## src/rtl/fetch_pkg.sv

```systemverilog
// Shared types and constants for the RV32I instruction-fetch stage.
package fetch_pkg;

  typedef enum logic [1:0] {
    REQ,
    WAIT,
    HOLD
  } fetch_state_e;

  localparam logic [31:0] NOP_INSTR_C = 32'h0000_0013;
  localparam logic [31:0] RESET_PC_C  = 32'h0000_0000;

endpackage

```

## src/rtl/if_id_reg.sv

```systemverilog
// IF/ID pipeline register: stall-enable, synchronous flush and reset both produce a bubble.
module if_id_reg
  import fetch_pkg::*;
#(
  parameter int unsigned XLEN      = 32,
  parameter logic [31:0] NOP_INSTR = NOP_INSTR_C
) (
  input  logic            clk,
  input  logic            reset,
  input  logic            en,
  input  logic            flush,
  input  logic            load,
  input  logic [31:0]     instr_i,
  input  logic [XLEN-1:0] pc_i,
  input  logic [XLEN-1:0] pcplus4_i,
  output logic [31:0]     instr_o,
  output logic [XLEN-1:0] pc_o,
  output logic [XLEN-1:0] pcplus4_o,
  output logic            valid_o
);

  logic [31:0]     instr_q, instr_d;
  logic [XLEN-1:0] pc_q, pc_d;
  logic [XLEN-1:0] pcplus4_q, pcplus4_d;
  logic            valid_q, valid_d;

  always_comb begin
    instr_d   = instr_q;
    pc_d      = pc_q;
    pcplus4_d = pcplus4_q;
    valid_d   = valid_q;
    // flush wins over a stalled (disabled) register
    if (flush || (en && !load)) begin
      instr_d   = NOP_INSTR;
      pc_d      = '0;
      pcplus4_d = '0;
      valid_d   = 1'b0;
    end else if (en) begin
      instr_d   = instr_i;
      pc_d      = pc_i;
      pcplus4_d = pcplus4_i;
      valid_d   = 1'b1;
    end
  end

  always_ff @(posedge clk) begin
    if (reset) begin
      instr_q   <= NOP_INSTR;
      pc_q      <= '0;
      pcplus4_q <= '0;
      valid_q   <= 1'b0;
    end else begin
      instr_q   <= instr_d;
      pc_q      <= pc_d;
      pcplus4_q <= pcplus4_d;
      valid_q   <= valid_d;
    end
  end

  assign instr_o   = instr_q;
  assign pc_o      = pc_q;
  assign pcplus4_o = pcplus4_q;
  assign valid_o   = valid_q;

endmodule

```

## src/rtl/fetch_unit.sv

```systemverilog
// Instruction-fetch stage: PC, single-outstanding imem handshake, one-entry hold buffer, IF/ID.
module fetch_unit
  import fetch_pkg::*;
#(
  parameter int unsigned     XLEN      = 32,
  parameter logic [XLEN-1:0] RESET_PC  = RESET_PC_C[XLEN-1:0],
  parameter logic [31:0]     NOP_INSTR = NOP_INSTR_C
) (
  input  logic            clk,
  input  logic            reset,
  input  logic            StallF,
  input  logic            StallD,
  input  logic            BranchE,
  input  logic            BranchTaken,
  input  logic            JumpE,
  input  logic [XLEN-1:0] PCTargetE,
  output logic            imem_req,
  output logic [XLEN-1:0] imem_addr,
  input  logic            imem_gnt,
  input  logic            imem_rvalid,
  input  logic [31:0]     imem_rdata,
  output logic [XLEN-1:0] PCF,
  output logic [31:0]     InstrD,
  output logic [XLEN-1:0] PCD,
  output logic [XLEN-1:0] PCPlus4D,
  output logic            ValidD
);

  fetch_state_e    state_q, state_d;
  logic [XLEN-1:0] pc_q, pc_d;
  logic [XLEN-1:0] req_pc_q, req_pc_d;
  logic [31:0]     hold_q, hold_d;
  logic            kill_q, kill_d;

  logic            redirect;
  logic [XLEN-1:0] redirect_pc;
  logic            deliver;
  logic [31:0]     deliver_instr;
  logic [XLEN-1:0] req_pc_plus4;
  logic            tgt_lsb_unused;

  assign redirect       = JumpE | (BranchE & BranchTaken);
  assign redirect_pc    = {PCTargetE[XLEN-1:2], 2'b00};
  assign tgt_lsb_unused = ^PCTargetE[1:0];
  assign req_pc_plus4   = req_pc_q + XLEN'(4);

  assign imem_req  = (state_q == REQ) & ~StallF;
  assign imem_addr = pc_q;
  assign PCF       = pc_q;

  always_comb begin
    state_d       = state_q;
    pc_d          = pc_q;
    req_pc_d      = req_pc_q;
    hold_d        = hold_q;
    kill_d        = kill_q;
    deliver       = 1'b0;
    deliver_instr = imem_rdata;

    if (redirect) begin
      pc_d = redirect_pc;
    end

    unique case (state_q)
      REQ: begin
        if (imem_req && imem_gnt) begin
          req_pc_d = pc_q;
          state_d  = WAIT;
          // a redirect in the grant cycle poisons the response already in flight
          kill_d   = redirect;
          if (!redirect) begin
            pc_d = pc_q + XLEN'(4);
          end
        end
      end
      WAIT: begin
        if (imem_rvalid) begin
          if (kill_q || redirect) begin
            kill_d  = 1'b0;
            state_d = REQ;
          end else if (!StallD) begin
            deliver = 1'b1;
            state_d = REQ;
          end else begin
            hold_d  = imem_rdata;
            state_d = HOLD;
          end
        end else if (redirect) begin
          kill_d = 1'b1;
        end
      end
      HOLD: begin
        if (redirect) begin
          state_d = REQ;
        end else if (!StallD) begin
          deliver       = 1'b1;
          deliver_instr = hold_q;
          state_d       = REQ;
        end
      end
      default: begin
        state_d = REQ;
      end
    endcase
  end

  always_ff @(posedge clk) begin
    if (reset) begin
      state_q  <= REQ;
      pc_q     <= RESET_PC;
      req_pc_q <= '0;
      hold_q   <= NOP_INSTR;
      kill_q   <= 1'b0;
    end else begin
      state_q  <= state_d;
      pc_q     <= pc_d;
      req_pc_q <= req_pc_d;
      hold_q   <= hold_d;
      kill_q   <= kill_d;
    end
  end

  if_id_reg #(
    .XLEN      (XLEN),
    .NOP_INSTR (NOP_INSTR)
  ) u_if_id (
    .clk       (clk),
    .reset     (reset),
    .en        (~StallD),
    .flush     (redirect),
    .load      (deliver),
    .instr_i   (deliver_instr),
    .pc_i      (req_pc_q),
    .pcplus4_i (req_pc_plus4),
    .instr_o   (InstrD),
    .pc_o      (PCD),
    .pcplus4_o (PCPlus4D),
    .valid_o   (ValidD)
  );

endmodule

```

## config.mk

```make
export PLATFORM = asap7
export DESIGN_NAME = fetch_unit
export DESIGN_NICKNAME = d
export VERILOG_FILES = /design/src/rtl/fetch_pkg.sv /design/src/rtl/if_id_reg.sv /design/src/rtl/fetch_unit.sv
export SDC_FILE = /design/constraint.sdc
export NUM_CORES = 1
export LEC_CHECK = 0
export ABC_AREA = 1
export BUFFER_PORTS_ARGS = -buffer_cell BUFx4_ASAP7_75t_R
export CAP_MARGIN = 10
export CORE_UTILIZATION = 55
export CORNER = WC
export DETAILED_ROUTE_END_ITERATION = 10
export GPL_TIMING_DRIVEN = 0
export PLACE_DENSITY_LB_ADDON = 0.3
export SLEW_MARGIN = 20
export SYNTH_ARGS = -nofsm -noshare
export SYNTH_HDL_FRONTEND = slang
export SYNTH_HIERARCHICAL = 1
export SYNTH_MINIMUM_KEEP_SIZE = 0
export SYNTH_SLANG_ARGS = --single-unit
```

## constraint.sdc

```tcl
# times in ps, capacitances in fF
create_clock -name clk -period 990 [get_ports clk]
set_input_delay 49.5 -clock clk [delete_from_list [all_inputs] [get_ports clk]]
set_output_delay 49.5 -clock clk [all_outputs]
set_load 1 [all_outputs]
```

==> results of run 1 <==
metrics by stage:
step	std cells	hold slack, ps	util	setup WS [ps]
2_1_floorplan	1484	60.32	-	488.2
3_3_place_gp	1845	76.60	0.6481	439.4
3_5_place_dp	1845	77.58	0.6481	435.1
4_1_cts	1926	5.151	0.6777	428.3
5_1_grt	1926	1.960	0.6777	403.9
6_report	1926	7.384	0.6777	424.0
metal layers:
layer	wire, um	share of wire	track usage	vias up
M4	350	0.093	0.03053	164
M6	0	0	0	0
M2	1481	0.39	0.2795	6581
M1	-	-	-	5107
M5	161	0.043	0.03314	0
M3	1770	0.47	0.2309	676
M7	0	0	0	-
flip-flops by register name, indices dropped and copies added, names as in the netlist:
name and count:
PCF 32, u_if_id/valid_o 1, state_q 2, req_pc_q 32, kill_q 1, u_if_id/instr_o 32
u_if_id/pc_o 32, u_if_id/pcplus4_o 32, hold_q 32
how the worst max path moves through the flow:
stage,cells past startpoint,slack [ps],from,endpoint
floorplan,12,488,state_q[0]$_SDFFE_PP0P_,u_if_id/instr_o[10]$_SDFFE_PP0P_
global placement,12,439,state_q[0]$_SDFFE_PP0P_,u_if_id/pc_o[19]$_SDFFE_PP0P_
detailed placement,12,435,state_q[0]$_SDFFE_PP0P_,u_if_id/pc_o[18]$_SDFFE_PP0P_
CTS,12,428,state_q[0]$_SDFFE_PP0P_,u_if_id/pc_o[20]$_SDFFE_PP0P_
global route,12,404,state_q[0]$_SDFFE_PP0P_,u_if_id/pc_o[18]$_SDFFE_PP0P_
finish,12,424,state_q[0]$_SDFFE_PP0P_,u_if_id/pc_o[18]$_SDFFE_PP0P_
layout by cell type (no fill, tap or decap), types with 66 or more instances in the layout:
| cell type | n |
|---|---|
| INVx1 | 180 |
| AOI21x1 | 66 |
| BUFx4 | 232 |
| AO21x1 | 107 |
| NAND2x1 | 68 |
| BUFx2 | 114 |
| DFFHQNx1 | 196 |
| AND2x2 | 121 |
| OA21x2 | 95 |
| NOR2x1 | 361 |
cell type report:
| type | instances | area [um^2] |
|---|---|---|
| fill | 1667 | 100.8 |
| sequential | 196 | 57.15 |
| inverter | 188 | 8.354 |
| timing repair buffer | 280 | 27.15 |
| multi-input combinational | 993 | 98.90 |
| tap | 130 | 3.791 |
| clock inverter | 7 | 0.8748 |
| buffer | 107 | 10.92 |
| clock buffer | 25 | 4.797 |
power breakdown:
| part | switching, mW | internal (mW) | leakage [nW] |
|---|---|---|---|
| registers | 0.00595 | 0.192 | 516 |
| logic | 0.0409 | 0.0431 | 2390 |
| clock network | 0.0689 | 0.0812 | 109 |
| total | 0.116 | 0.316 | 3010 |
synthesized netlist by cell type:
cell,instances
AND2x2,121
AND3x1,27
AND3x4,1
AND4x1,2
AO21x1,107
AOI211x1,2
AOI21x1,66
BUFx12f,9
BUFx2,63
BUFx3,19
BUFx4f,1
BUFx6f,15
DFFHQNx1,196
INVx1,180
INVx2,7
INVx3,1
NAND2x1,68
NAND2x2,5
NAND3x1,12
NOR2x1,361
NOR2x2,64
NOR3x1,3
OA211x2,1
OA21x2,95
OAI21x1,21
OR2x2,1
XOR2x1,1
XOR2x2,35
what timing repair did:
action / 4_1_cts / 5_1_grt
setup buffers: 0 / 0
hold endpoints to repair: 36 / 0
hold buffers: 49 / 0
worst max-delay path, cell delays in order, from the launching register on:
cell and delay [ps]:
DFFHQNx1 104, INVx1 23, AND3x1 43, AND3x1 45, BUFx3 43, BUFx3 50
OA21x2 45, INVx1 22, NAND2x2 22, NAND2x2 32, BUFx12f 43, BUFx12f 39
NOR2x2 18
cells by family after synthesis:
kind of cell / after synthesis
and+or+nand+nor: 665
buffers and inverters: 295
DFF: 196
AOI/OAI and AO/OA: 292
xor gates and xnor gates: 36
==> summary.md, run 1 <==
| Metric | Value |
|---|---|
| Final worst-path cycle share | 0.5717 |
| Worst hold-check path type | in2reg |
| Max VDD drop | approximately 1100 uV |
| Placer Congestion | between 0.5 and 0.6 |
| # port buffers | between 200 and 250 |
| Area fraction in and, or, nand and nor cells after synthesis | 0.3618 |
| Synth cell types | 28 |
| Worst slew pin tran | 172.4 ps |
| First-pass detailed-route iteration total | 4 |
| Global-route wire length before repair | 5878 um |
| Fin crit period | 566.0 ps |
| Area grow syn2layout | 20.88% |
| Die X | just under 20 um |
| Setup Skew | 10.50 ps |
| Critical Path Start Type | flip-flop |
| Via count | approximately 13k |
| Design area | between 200 and 250 um^2 |
| Die height | 19.85 um |
| Root buf cell | BUFx4 |
| Clock Latency Late Sink | between 100 and 150 ps |
| Ratio of cells with drive above 1 in the final layout | 0.4176 |
| Post-DP HPWL | roughly 3000 um |
| Pwr Total | approximately 440 uW |
| Largest family of logic cells by synthesized area | simple AND/OR/NAND/NOR gates |
| Initial core utilization | 0.5606 |
| Adder-Cell Fraction of Synth Area | 0 |
| Gr ovfl total | 0 |
| 1st-iter DRT viols | 209 |
| Final Hold Viols | 0 |
| Worst-path clk slew | roughly 28 ps |
| Data required, critical path | ~1100 ps |
| TritonCTS clock tree | built |
| Largest net degree at the start of global routing | 17 |
| Setup Crit Path Kind | reg2reg |
| Number of max-cap violations | 0 |
| Core Area | about 310 um^2 |
| Critical path fanouts, max | 10 |
| RSZ-0062 raised after global routing | no |
| Vias in the first global route | 11.98k |
| # rows | 65 |
| Total track usage | 0.1176 |
| Slew HR | 0.4613 |
| Syn_nets | approximately 1.6k |
| Area fraction in compound gates after synthesis | 0.1692 |
| CTS Sinks | around 200 |
| Post-DP Area | 202.7 um^2 |
| Sequential area share after synthesis | 0.3260 |
| Antenna-violating nets left | 0 |
| Total number of yosys warnings | 33 |
| R2r worst-path depth | 12 |
| Post-Route WL | around 3800 um |
| Hold Path Depth | 4 |
| I/O pin count | around 240 |
| Antenna Cells | 0 |
| Post_cts resized | 0 |
| Finish-stage setup viols | 0 |
| Max Freq | 1767 MHz |
| Critical R2R Capture | u_if_id/pc_o[18]$_SDFFE_PP0P_ |
| Clock Tree Buf Depth | 2 |
| Die Area | 394.2 um^2 |
| H-tree Lvls | 4 |
| Layout Nets | 1,856 |
| WHS Endpoint | req_pc_q[2]$_SDFFE_PP0P_ |
| P_leak | roughly 3000 nW |
| Final Max Tran Viols | 0 |
| Synth area leaders | DFFHQNx1, NOR2x1, AND2x2 |
| FF-to-FF Start | state_q[0]$_SDFFE_PP0P_ |
| #FFs+latches synth | 196 |
| Area leader, netlist | DFFHQNx1 |
| Mean Syn Cell Area | 0.1181 um^2 |
| Flop2flop setup slack | about 420 ps |
| Post-Synthesis Cell Area | ~180 um^2 |
| Crit end category | flip-flop |
| Synth Instances | between 1k and 1.5k |
| Pwr per Cell Area | between 2000 and 2500 nW/um^2 |
| Worst Hold Launch | imem_gnt |
| XOR/XNOR Fraction of Synth Area | 0.03301 |
| CTS Buf Count | 17 |
| Vias per cell | approximately 6.5 |
| WL/cell | between 1.5 and 2 um |
| Yosys top cell area share | 0.3260 |
| Setup Total Neg Slack | 0 ps |
| Arrival @ worst endpoint | between 600 and 700 ps |
| # DRC | 0 |
| Status | finished clean |
Note: power is estimated with default switching activity, not from simulation.
==> run 2: changes to the inputs <==
Clock period 990 ps to 530 ps, I/O delays scaled along.
==> run 2 against run 1 <==
Combinational power up 93%. Final cell count grew 3.5%. Wire length rose by 1.4%. Critical path depth down 1. Register-to-register slack worse by 400 ps. Via count grew 2.5%. Sequential cell count did not move. Sequential power is 86% higher. Clock power is 87% higher. Utilization increased by 1.6 points. Fmax rose by 12%. Critical path type unchanged. Largest cell class unchanged.
==> summary.md, run 2 (synthesis gave the netlist of run 1 again) <==
| Metric | Value |
|---|---|
| Ratio of cells with drive above 1 in the final layout | 0.4388 |
| Slew HR | 0.4595 |
| Worst slew pin tran | around 170 ps |
| Status | finished clean |
| Most frequent cells in the layout | NOR2x1, BUFx4, DFFHQNx1 |
| Final worst-path cycle share | 0.9549 |
| # port buffers | 231 |
| Grt peak-use layer | M2 |
| Final Max Tran Viols | 0 |
| Area grow syn2layout | 23.72% |
| Worst hold-check path type | in2reg |
| Setup Skew | 11.19 ps |
| Via count | approximately 13k |
| Placer Congestion | ~0.59 |
| Fin crit period | 506.1 ps |
| CTS Buf Count | 17 |
| Antenna Cells | 0 |
| Vias in the first global route | about 12k |
| P_leak | roughly 3100 nW |
| CP Cell Sequence | INVx1 > AND3x1 > AND3x1 > BUFx4f > OA21x2 > INVx1 > NAND2x2 > NAND2x2 > BUFx12f > BUFx12f > NOR2x2 |
| Worst-path clk slew | between 20 and 30 ps |
| Post-DP HPWL | 2989 um |
| RSZ-0062 raised after global routing | no |
| CTS Sinks | slightly below 200 |
| Setup Crit Path Kind | reg2reg |
| Critical R2R Capture | u_if_id/pc_o[18]$_SDFFE_PP0P_ |
| Final Hold Viols | 0 |
| Finish-stage setup viols | 0 |
| WHS Endpoint | hold_q[4]$_SDFFE_PP1P_ |
| Die X | 19.85 um |
| # rows | 65 |
| Multi-input combinational cell area | approximately 99 um^2 |
| Seq. cell area | about 57 um^2 |
| R2r worst-path depth | 11 |
| Arrival @ worst endpoint | a little over 600 ps |
| Clock Latency Late Sink | approximately 130 ps |
| Clock Tree Buf Depth | 2 |
| Max VDD drop | between 2000 and 2500 uV |
| Gr ovfl total | 0 |
| Post-Route WL | 3818 um |
| Design area | 216.9 um^2 |
| Number of max-cap violations | 0 |
| First-pass detailed-route iteration total | 4 |
| Commonest non-fill, non-tap cell in the layout | NOR2x1 |
| Total track usage | 0.1195 |
| Largest net degree at the start of global routing | 20 |
| Core Area | between 300 and 400 um^2 |
| M2 GRT Util | 0.2800 |
| Root buf cell | BUFx4 |
| Layout Nets | between 1.5k and 2k |
| Pwr per Cell Area | between 3000 and 4000 nW/um^2 |
| WL/cell | roughly 1.9 um |
| M4 WL post-DR | around 370 um |
| 1st-iter DRT viols | between 150 and 200 |
| Global-route wire length before repair | around 6000 um |
| Initial core utilization | 0.5606 |
| Die height | between 15 and 20 um |
| Worst Hold Launch | StallD |
| Pwr Total | ~820 uW |
| Post-DP Area | between 200 and 250 um^2 |
| TritonCTS clock tree | built |
| Hold Path Depth | 5 |
| Fillers | 1,651 |
| Vias per cell | roughly 6.4 |
| M4 Use GR | 0.03284 |
| Flop2flop setup slack | ~24 ps |
| Die Area | slightly below 400 um^2 |
| Routed wl M3 | approximately 1800 um |
| H-tree Lvls | 4 |
| Slowest cell on the critical path | DFFHQNx1 |
| I/O pin count | between 200 and 250 |
| Data required, critical path | between 600 and 700 ps |
| Final Util | 0.6936 |
| Critical Path Start Type | flip-flop |
| Critical path fanouts, max | 19 |
| M3 usage | 0.2389 |
| Crit end category | flip-flop |
| # DRC | 0 |
| Wl on M2 | 1478 um |
| Antenna-violating nets left | 0 |
| Max Freq | between 1500 and 2000 MHz |
| Peak per-stage delay on the critical path | 85 ps |
| FF-to-FF Start | state_q[0]$_SDFFE_PP0P_ |
[run 2: cell count changes in the layout (fill, tap and decap cells not counted), sizes merged]
cell,change
BUF,+68
[run 2: report_power, final]
part | internal (mW) | leakage, nW | switching, mW | total [mW]
Sequential | 0.359 | 516 | 0.0110 | 0.370
Combinational | 0.0857 | 2450 | 0.0784 | 0.167
Clock | 0.152 | 109 | 0.128 | 0.280
[run 2: worst max path at each step]
| stage | from | endpoint | slack, ps | depth (start not counted) |
|---|---|---|---|---|
| 2_1_floorplan | state_q[0]$_SDFFE_PP0P_ | u_if_id/instr_o[10]$_SDFFE_PP0P_ | 28 | 12 |
| 3_5_place_dp | state_q[0]$_SDFFE_PP0P_ | u_if_id/pc_o[18]$_SDFFE_PP0P_ | -25 | 12 |
| 5_1_grt | state_q[0]$_SDFFE_PP0P_ | u_if_id/pc_o[18]$_SDFFE_PP0P_ | 2 | 11 |
| 3_3_place_gp | state_q[0]$_SDFFE_PP0P_ | u_if_id/pc_o[19]$_SDFFE_PP0P_ | -21 | 12 |
| 6_report | state_q[0]$_SDFFE_PP0P_ | u_if_id/pc_o[18]$_SDFFE_PP0P_ | 24 | 11 |
| 4_1_cts | state_q[0]$_SDFFE_PP0P_ | u_if_id/pc_o[20]$_SDFFE_PP0P_ | 19 | 11 |
[run 2: layout make-up]
type | count | share of cell area
repair buffers | 349 | 0.1483
inverters | 188 | 0.03852
clock buffers | 25 | 0.02211
well taps | 130 | 0.01748
plain buffers | 106 | 0.05008
multi-input cells | 993 | 0.4559
flip-flops and latches | 196 | 0.2635
clock inverters | 7 | 0.004033
[run 2: per-layer routing]
| layer | up-vias | share of wire |
|---|---|---|
| M2 | 6684 | 0.39 |
| M4 | 164 | 0.098 |
| M5 | 0 | 0.039 |
| M7 | - | 0 |
| M1 | 5243 | - |
| M6 | 0 | 0 |
| M3 | 753 | 0.48 |
[run 2: stage by stage]
| stage | std cells | TNS (ps) | setup WS [ps] | hold WS (ps) |
|---|---|---|---|---|
| final | 1994 | 0 | 23.92 | 5.165 |
| after global routing | 1994 | 0 | 2.238 | 1.991 |
| after CTS | 1992 | 0 | 18.55 | 0.03945 |
| after detailed placement | 1845 | -1352 | -24.94 | 77.58 |
| after global placement | 1845 | -1095 | -20.60 | 76.60 |
| after floorplan | 1484 | 0 | 28.22 | 37.32 |
[run 2: worst max-delay path: cells and delay by family (launching register included)]
kind,cells,cell delay (ps)
buf+inv,5,175
flops,1,85
simple gates,5,160
compound gates,1,48
[run 2: repair_timing]
item | 4_1_cts | 5_1_grt
pin swaps | 0 | 0
resized for setup | 0 | 1
setup endpoints to repair | 90 | 48
gates cloned | 0 | 0
setup buffers | 2 | 0
hold buffers | 114 | 2
endpoints found under the hold margin | 99 | 2
==> run 3: changes to the inputs <==
Settings changed: ABC_AREA 1 to default, RECOVER_POWER from default to 100.
==> run 3 against run 2 <==
The flow now finishes with violations (setup timing). Critical path depth down 3. Combinational power down 30%. Sequential cell count unchanged. Largest power group unchanged. First-iteration DRC count up 16%. Cell area down 9.7%. Global-route usage up 0.33 points. Final cell count down 9.4%. Non-clock buffer count up 83. Largest cell class unchanged.
==> summary.md, run 3 <==
| Metric | Value |
|---|---|
| Post-Route WL | 3583 um |
| Worst slew pin tran | between 150 and 200 ps |
| CP Cell Sequence | OR5x1 > BUFx3 > OR4x1 > OR3x1 > OR4x1 > XNOR2x2 > AND3x1 > OA21x2 |
| 1st-iter DRT viols | 210 |
| Synth area leaders | DFFHQNx1, BUFx2, NOR2x1 |
| Global-route wire length before repair | approximately 5500 um |
| Clock Tree Buf Depth | 2 |
| Internal power | 543.9 uW |
| Yosys top cell area share | 0.3737 |
| Area leader, netlist | DFFHQNx1 |
| Worst hold-check path type | in2reg |
| Critical path fanouts, max | 3 |
| Die Area | ~350 um^2 |
| Die height | approximately 19 um |
| Final worst-path cycle share | 1.025 |
| Initial core utilization | 0.5583 |
| Top-count cell post-synth | DFFHQNx1 |
| Fillers | about 1.4k |
| Synth Instances | approximately 1.3k |
| Asr flop ratio synth | 0 |
| Combinational power share | 0.154 |
| Pwr per Cell Area | slightly below 4000 nW/um^2 |
| # DRC | 0 |
| Total track usage | 0.1228 |
| Sequential area share after synthesis | 0.3737 |
| Sw power | between 200 and 250 uW |
| Finish-stage setup viols | 6 |
| Pwr Total | roughly 760 uW |
| Number of max-cap violations | 0 |
| Seq. cell area | ~57 um^2 |
| Via count | about 12k |
| Commonest cells post-synth | DFFHQNx1, INVx1, BUFx2 |
| CTS Buf Count | 17 |
| Final Hold Viols | 0 |
| Ratio of cells with drive above 1 in the final layout | 0.4772 |
| Top FF cell, synth | DFFHQNx1 |
| H-tree Lvls | 4 |
| Critical Path Start Type | flip-flop |
| Most frequent cells in the layout | BUFx2, BUFx4, DFFHQNx1 |
| I/O pin count | approximately 240 |
| # rows | 61 |
| Vias in the first global route | 11.39k |
| Placer Congestion | ~0.59 |
| #FFs+latches synth | 196 |
| CTS Sinks | 196 |
| Clock Latency Late Sink | about 130 ps |
| Data required, critical path | around 640 ps |
| Slowest cell on the critical path | DFFHQNx1 |
| Setup Total Neg Slack | -25.45 ps |
| P_leak | between 2000 and 3000 nW |
| Final Max Tran Viols | 0 |
| Sw Share | 0.2759 |
| First-pass detailed-route iteration total | 4 |
| Root buf cell | BUFx4 |
| Multi-input combinational cell area | between 70 and 80 um^2 |
| Post-DP Area | 180.2 um^2 |
| RSZ-0062 raised after global routing | yes |
| Failing checks | setup timing |
| Crit-path most repeated cell | OR4x1 |
| Peak per-stage delay on the critical path | ~87 ps |
| Area grow syn2layout | 28.03% |
| Slew HR | 0.5087 |
| Largest net degree at the start of global routing | 21 |
| Max VDD drop | approximately 2200 uV |
| Status | finished, violations left |
| Post-DP HPWL | around 2700 um |
| Vias per cell | between 6 and 7 |
| WL/cell | just under 2 um |
| Arrival @ worst endpoint | approximately 650 ps |
| Mean Syn Cell Area | 0.1170 um^2 |
| Antenna Cells | 0 |
| Max Freq | approximately 1800 MHz |
| Syn_nets | between 1k and 1.5k |
| Die X | approximately 19 um |
| TritonCTS clock tree | built |
| Fin crit period | around 540 ps |
| Bufs and invs on worst path | 1 |
| Gr ovfl total | 0 |
| Layout Nets | around 1.7k |
| # port buffers | around 230 |
| Crit end category | flip-flop |
| Commonest non-fill, non-tap cell in the layout | BUFx2 |
| Design area | 195.8 um^2 |
| Worst-path clk slew | around 28 ps |
| Core Area | about 270 um^2 |
| Clk pwr share | 0.362 |
| Worst Slack Setup Final | -13.08 ps |
| CP top delay family | simple AND/OR/NAND/NOR gates |
| Part of the power in registers | 0.484 |
| Total number of yosys warnings | 33 |
| Post-Synthesis Cell Area | roughly 150 um^2 |
| Setup Crit Path Kind | reg2reg |
| Synth cell types | 31 |
| Antenna-violating nets left | 0 |
| Setup Skew | roughly 11 ps |
## run 3: cell count changes after synthesis, moves of 62 or more
cell     change
BUFx2      +108
AOI21x1     -62
AND3x1      +87
AND2x2      -93
OA211x2     +62
NOR2x1     -222
NOR2x2      -63
## run 3: worst min-delay path, cell delays in order
cell	delay (ps)
BUFx2	24
BUFx4	37
AO22x1	31
OA21x2	35
## run 3: metrics by stage
| step | setup slack [ps] | utilization | hold slack [ps] | instances |
|---|---|---|---|---|
| after floorplan | -33.30 | - | 29.79 | 1307 |
| after global placement | -71.15 | 0.6580 | 73.12 | 1661 |
| after detailed placement | -72.50 | 0.6580 | 74.58 | 1661 |
| after CTS | -11.51 | 0.7120 | 0.08871 | 1797 |
| after global routing | -18.08 | 0.7148 | 0.08413 | 1807 |
| final | -13.08 | 0.7148 | 5.007 | 1807 |
## run 3: timing repair
action                                  4_1_cts  5_1_grt
endpoints found under the setup margin       13       41
pin swaps                                     8       10
hold endpoints to repair                     92        4
setup buffers                                12        6
hold buffers                                 92        4
resized for setup                             1        5
## run 3: power groups by stage
stage | Sequential, mW | Combinational, mW | Clock, mW
2_1_floorplan | 0.376 | 0.0699 | 0
3_3_place_gp | 0.378 | 0.104 | 0
3_5_place_dp | 0.378 | 0.105 | 0
4_1_cts | 0.365 | 0.115 | 0.274
5_1_grt | 0.365 | 0.122 | 0.285
6_report | 0.365 | 0.117 | 0.273
## run 3: worst paths after layout
kind / startpoint / end / slack, ps / cells past startpoint
max: req_pc_q[4]$_SDFFE_PP0P_ / u_if_id/pcplus4_o[18]$_SDFFE_PP0P_ / -13 / 8
min: PCTargetE[28] / PCF[28]$_SDFF_PP0_ / 5 / 4
max reg2reg: req_pc_q[4]$_SDFFE_PP0P_ / u_if_id/pcplus4_o[18]$_SDFFE_PP0P_ / -13 / 8
min reg2reg: PCF[0]$_SDFFE_PP0P_ / PCF[0]$_SDFFE_PP0P_ / 90 / 2
## run 3: cell type report
cell class / instances / share of cell area
plain buffers: 192 / 0.07818
inverters: 176 / 0.03932
flip-flops and latches: 196 / 0.2919
clock buffers: 18 / 0.01780
clock inverters: 14 / 0.01862
multi-input cells: 743 / 0.3721
repair buffers: 346 / 0.1640
well taps: 122 / 0.01817
## run 3: per-layer routing
metal / vias to the layer above / wire [um] / track usage
M1: 4908 / - / -
M2: 6366 / 1341 / 0.2912
M3: 906 / 1695 / 0.2432
M4: 149 / 428 / 0.03726
M5: 0 / 118 / 0.02911
M6: 0 / 0 / 0
M7: - / 0 / 0
## run 3: cells by family after synthesis
logic type	after synthesis	share of synthesized area
buffers and inverters	368	0.1503
flip-flops	196	0.3737
AND/OR/NAND/NOR	462	0.2721
XOR/XNOR	28	0.02955
AO/OA/AOI/OAI	253	0.1744
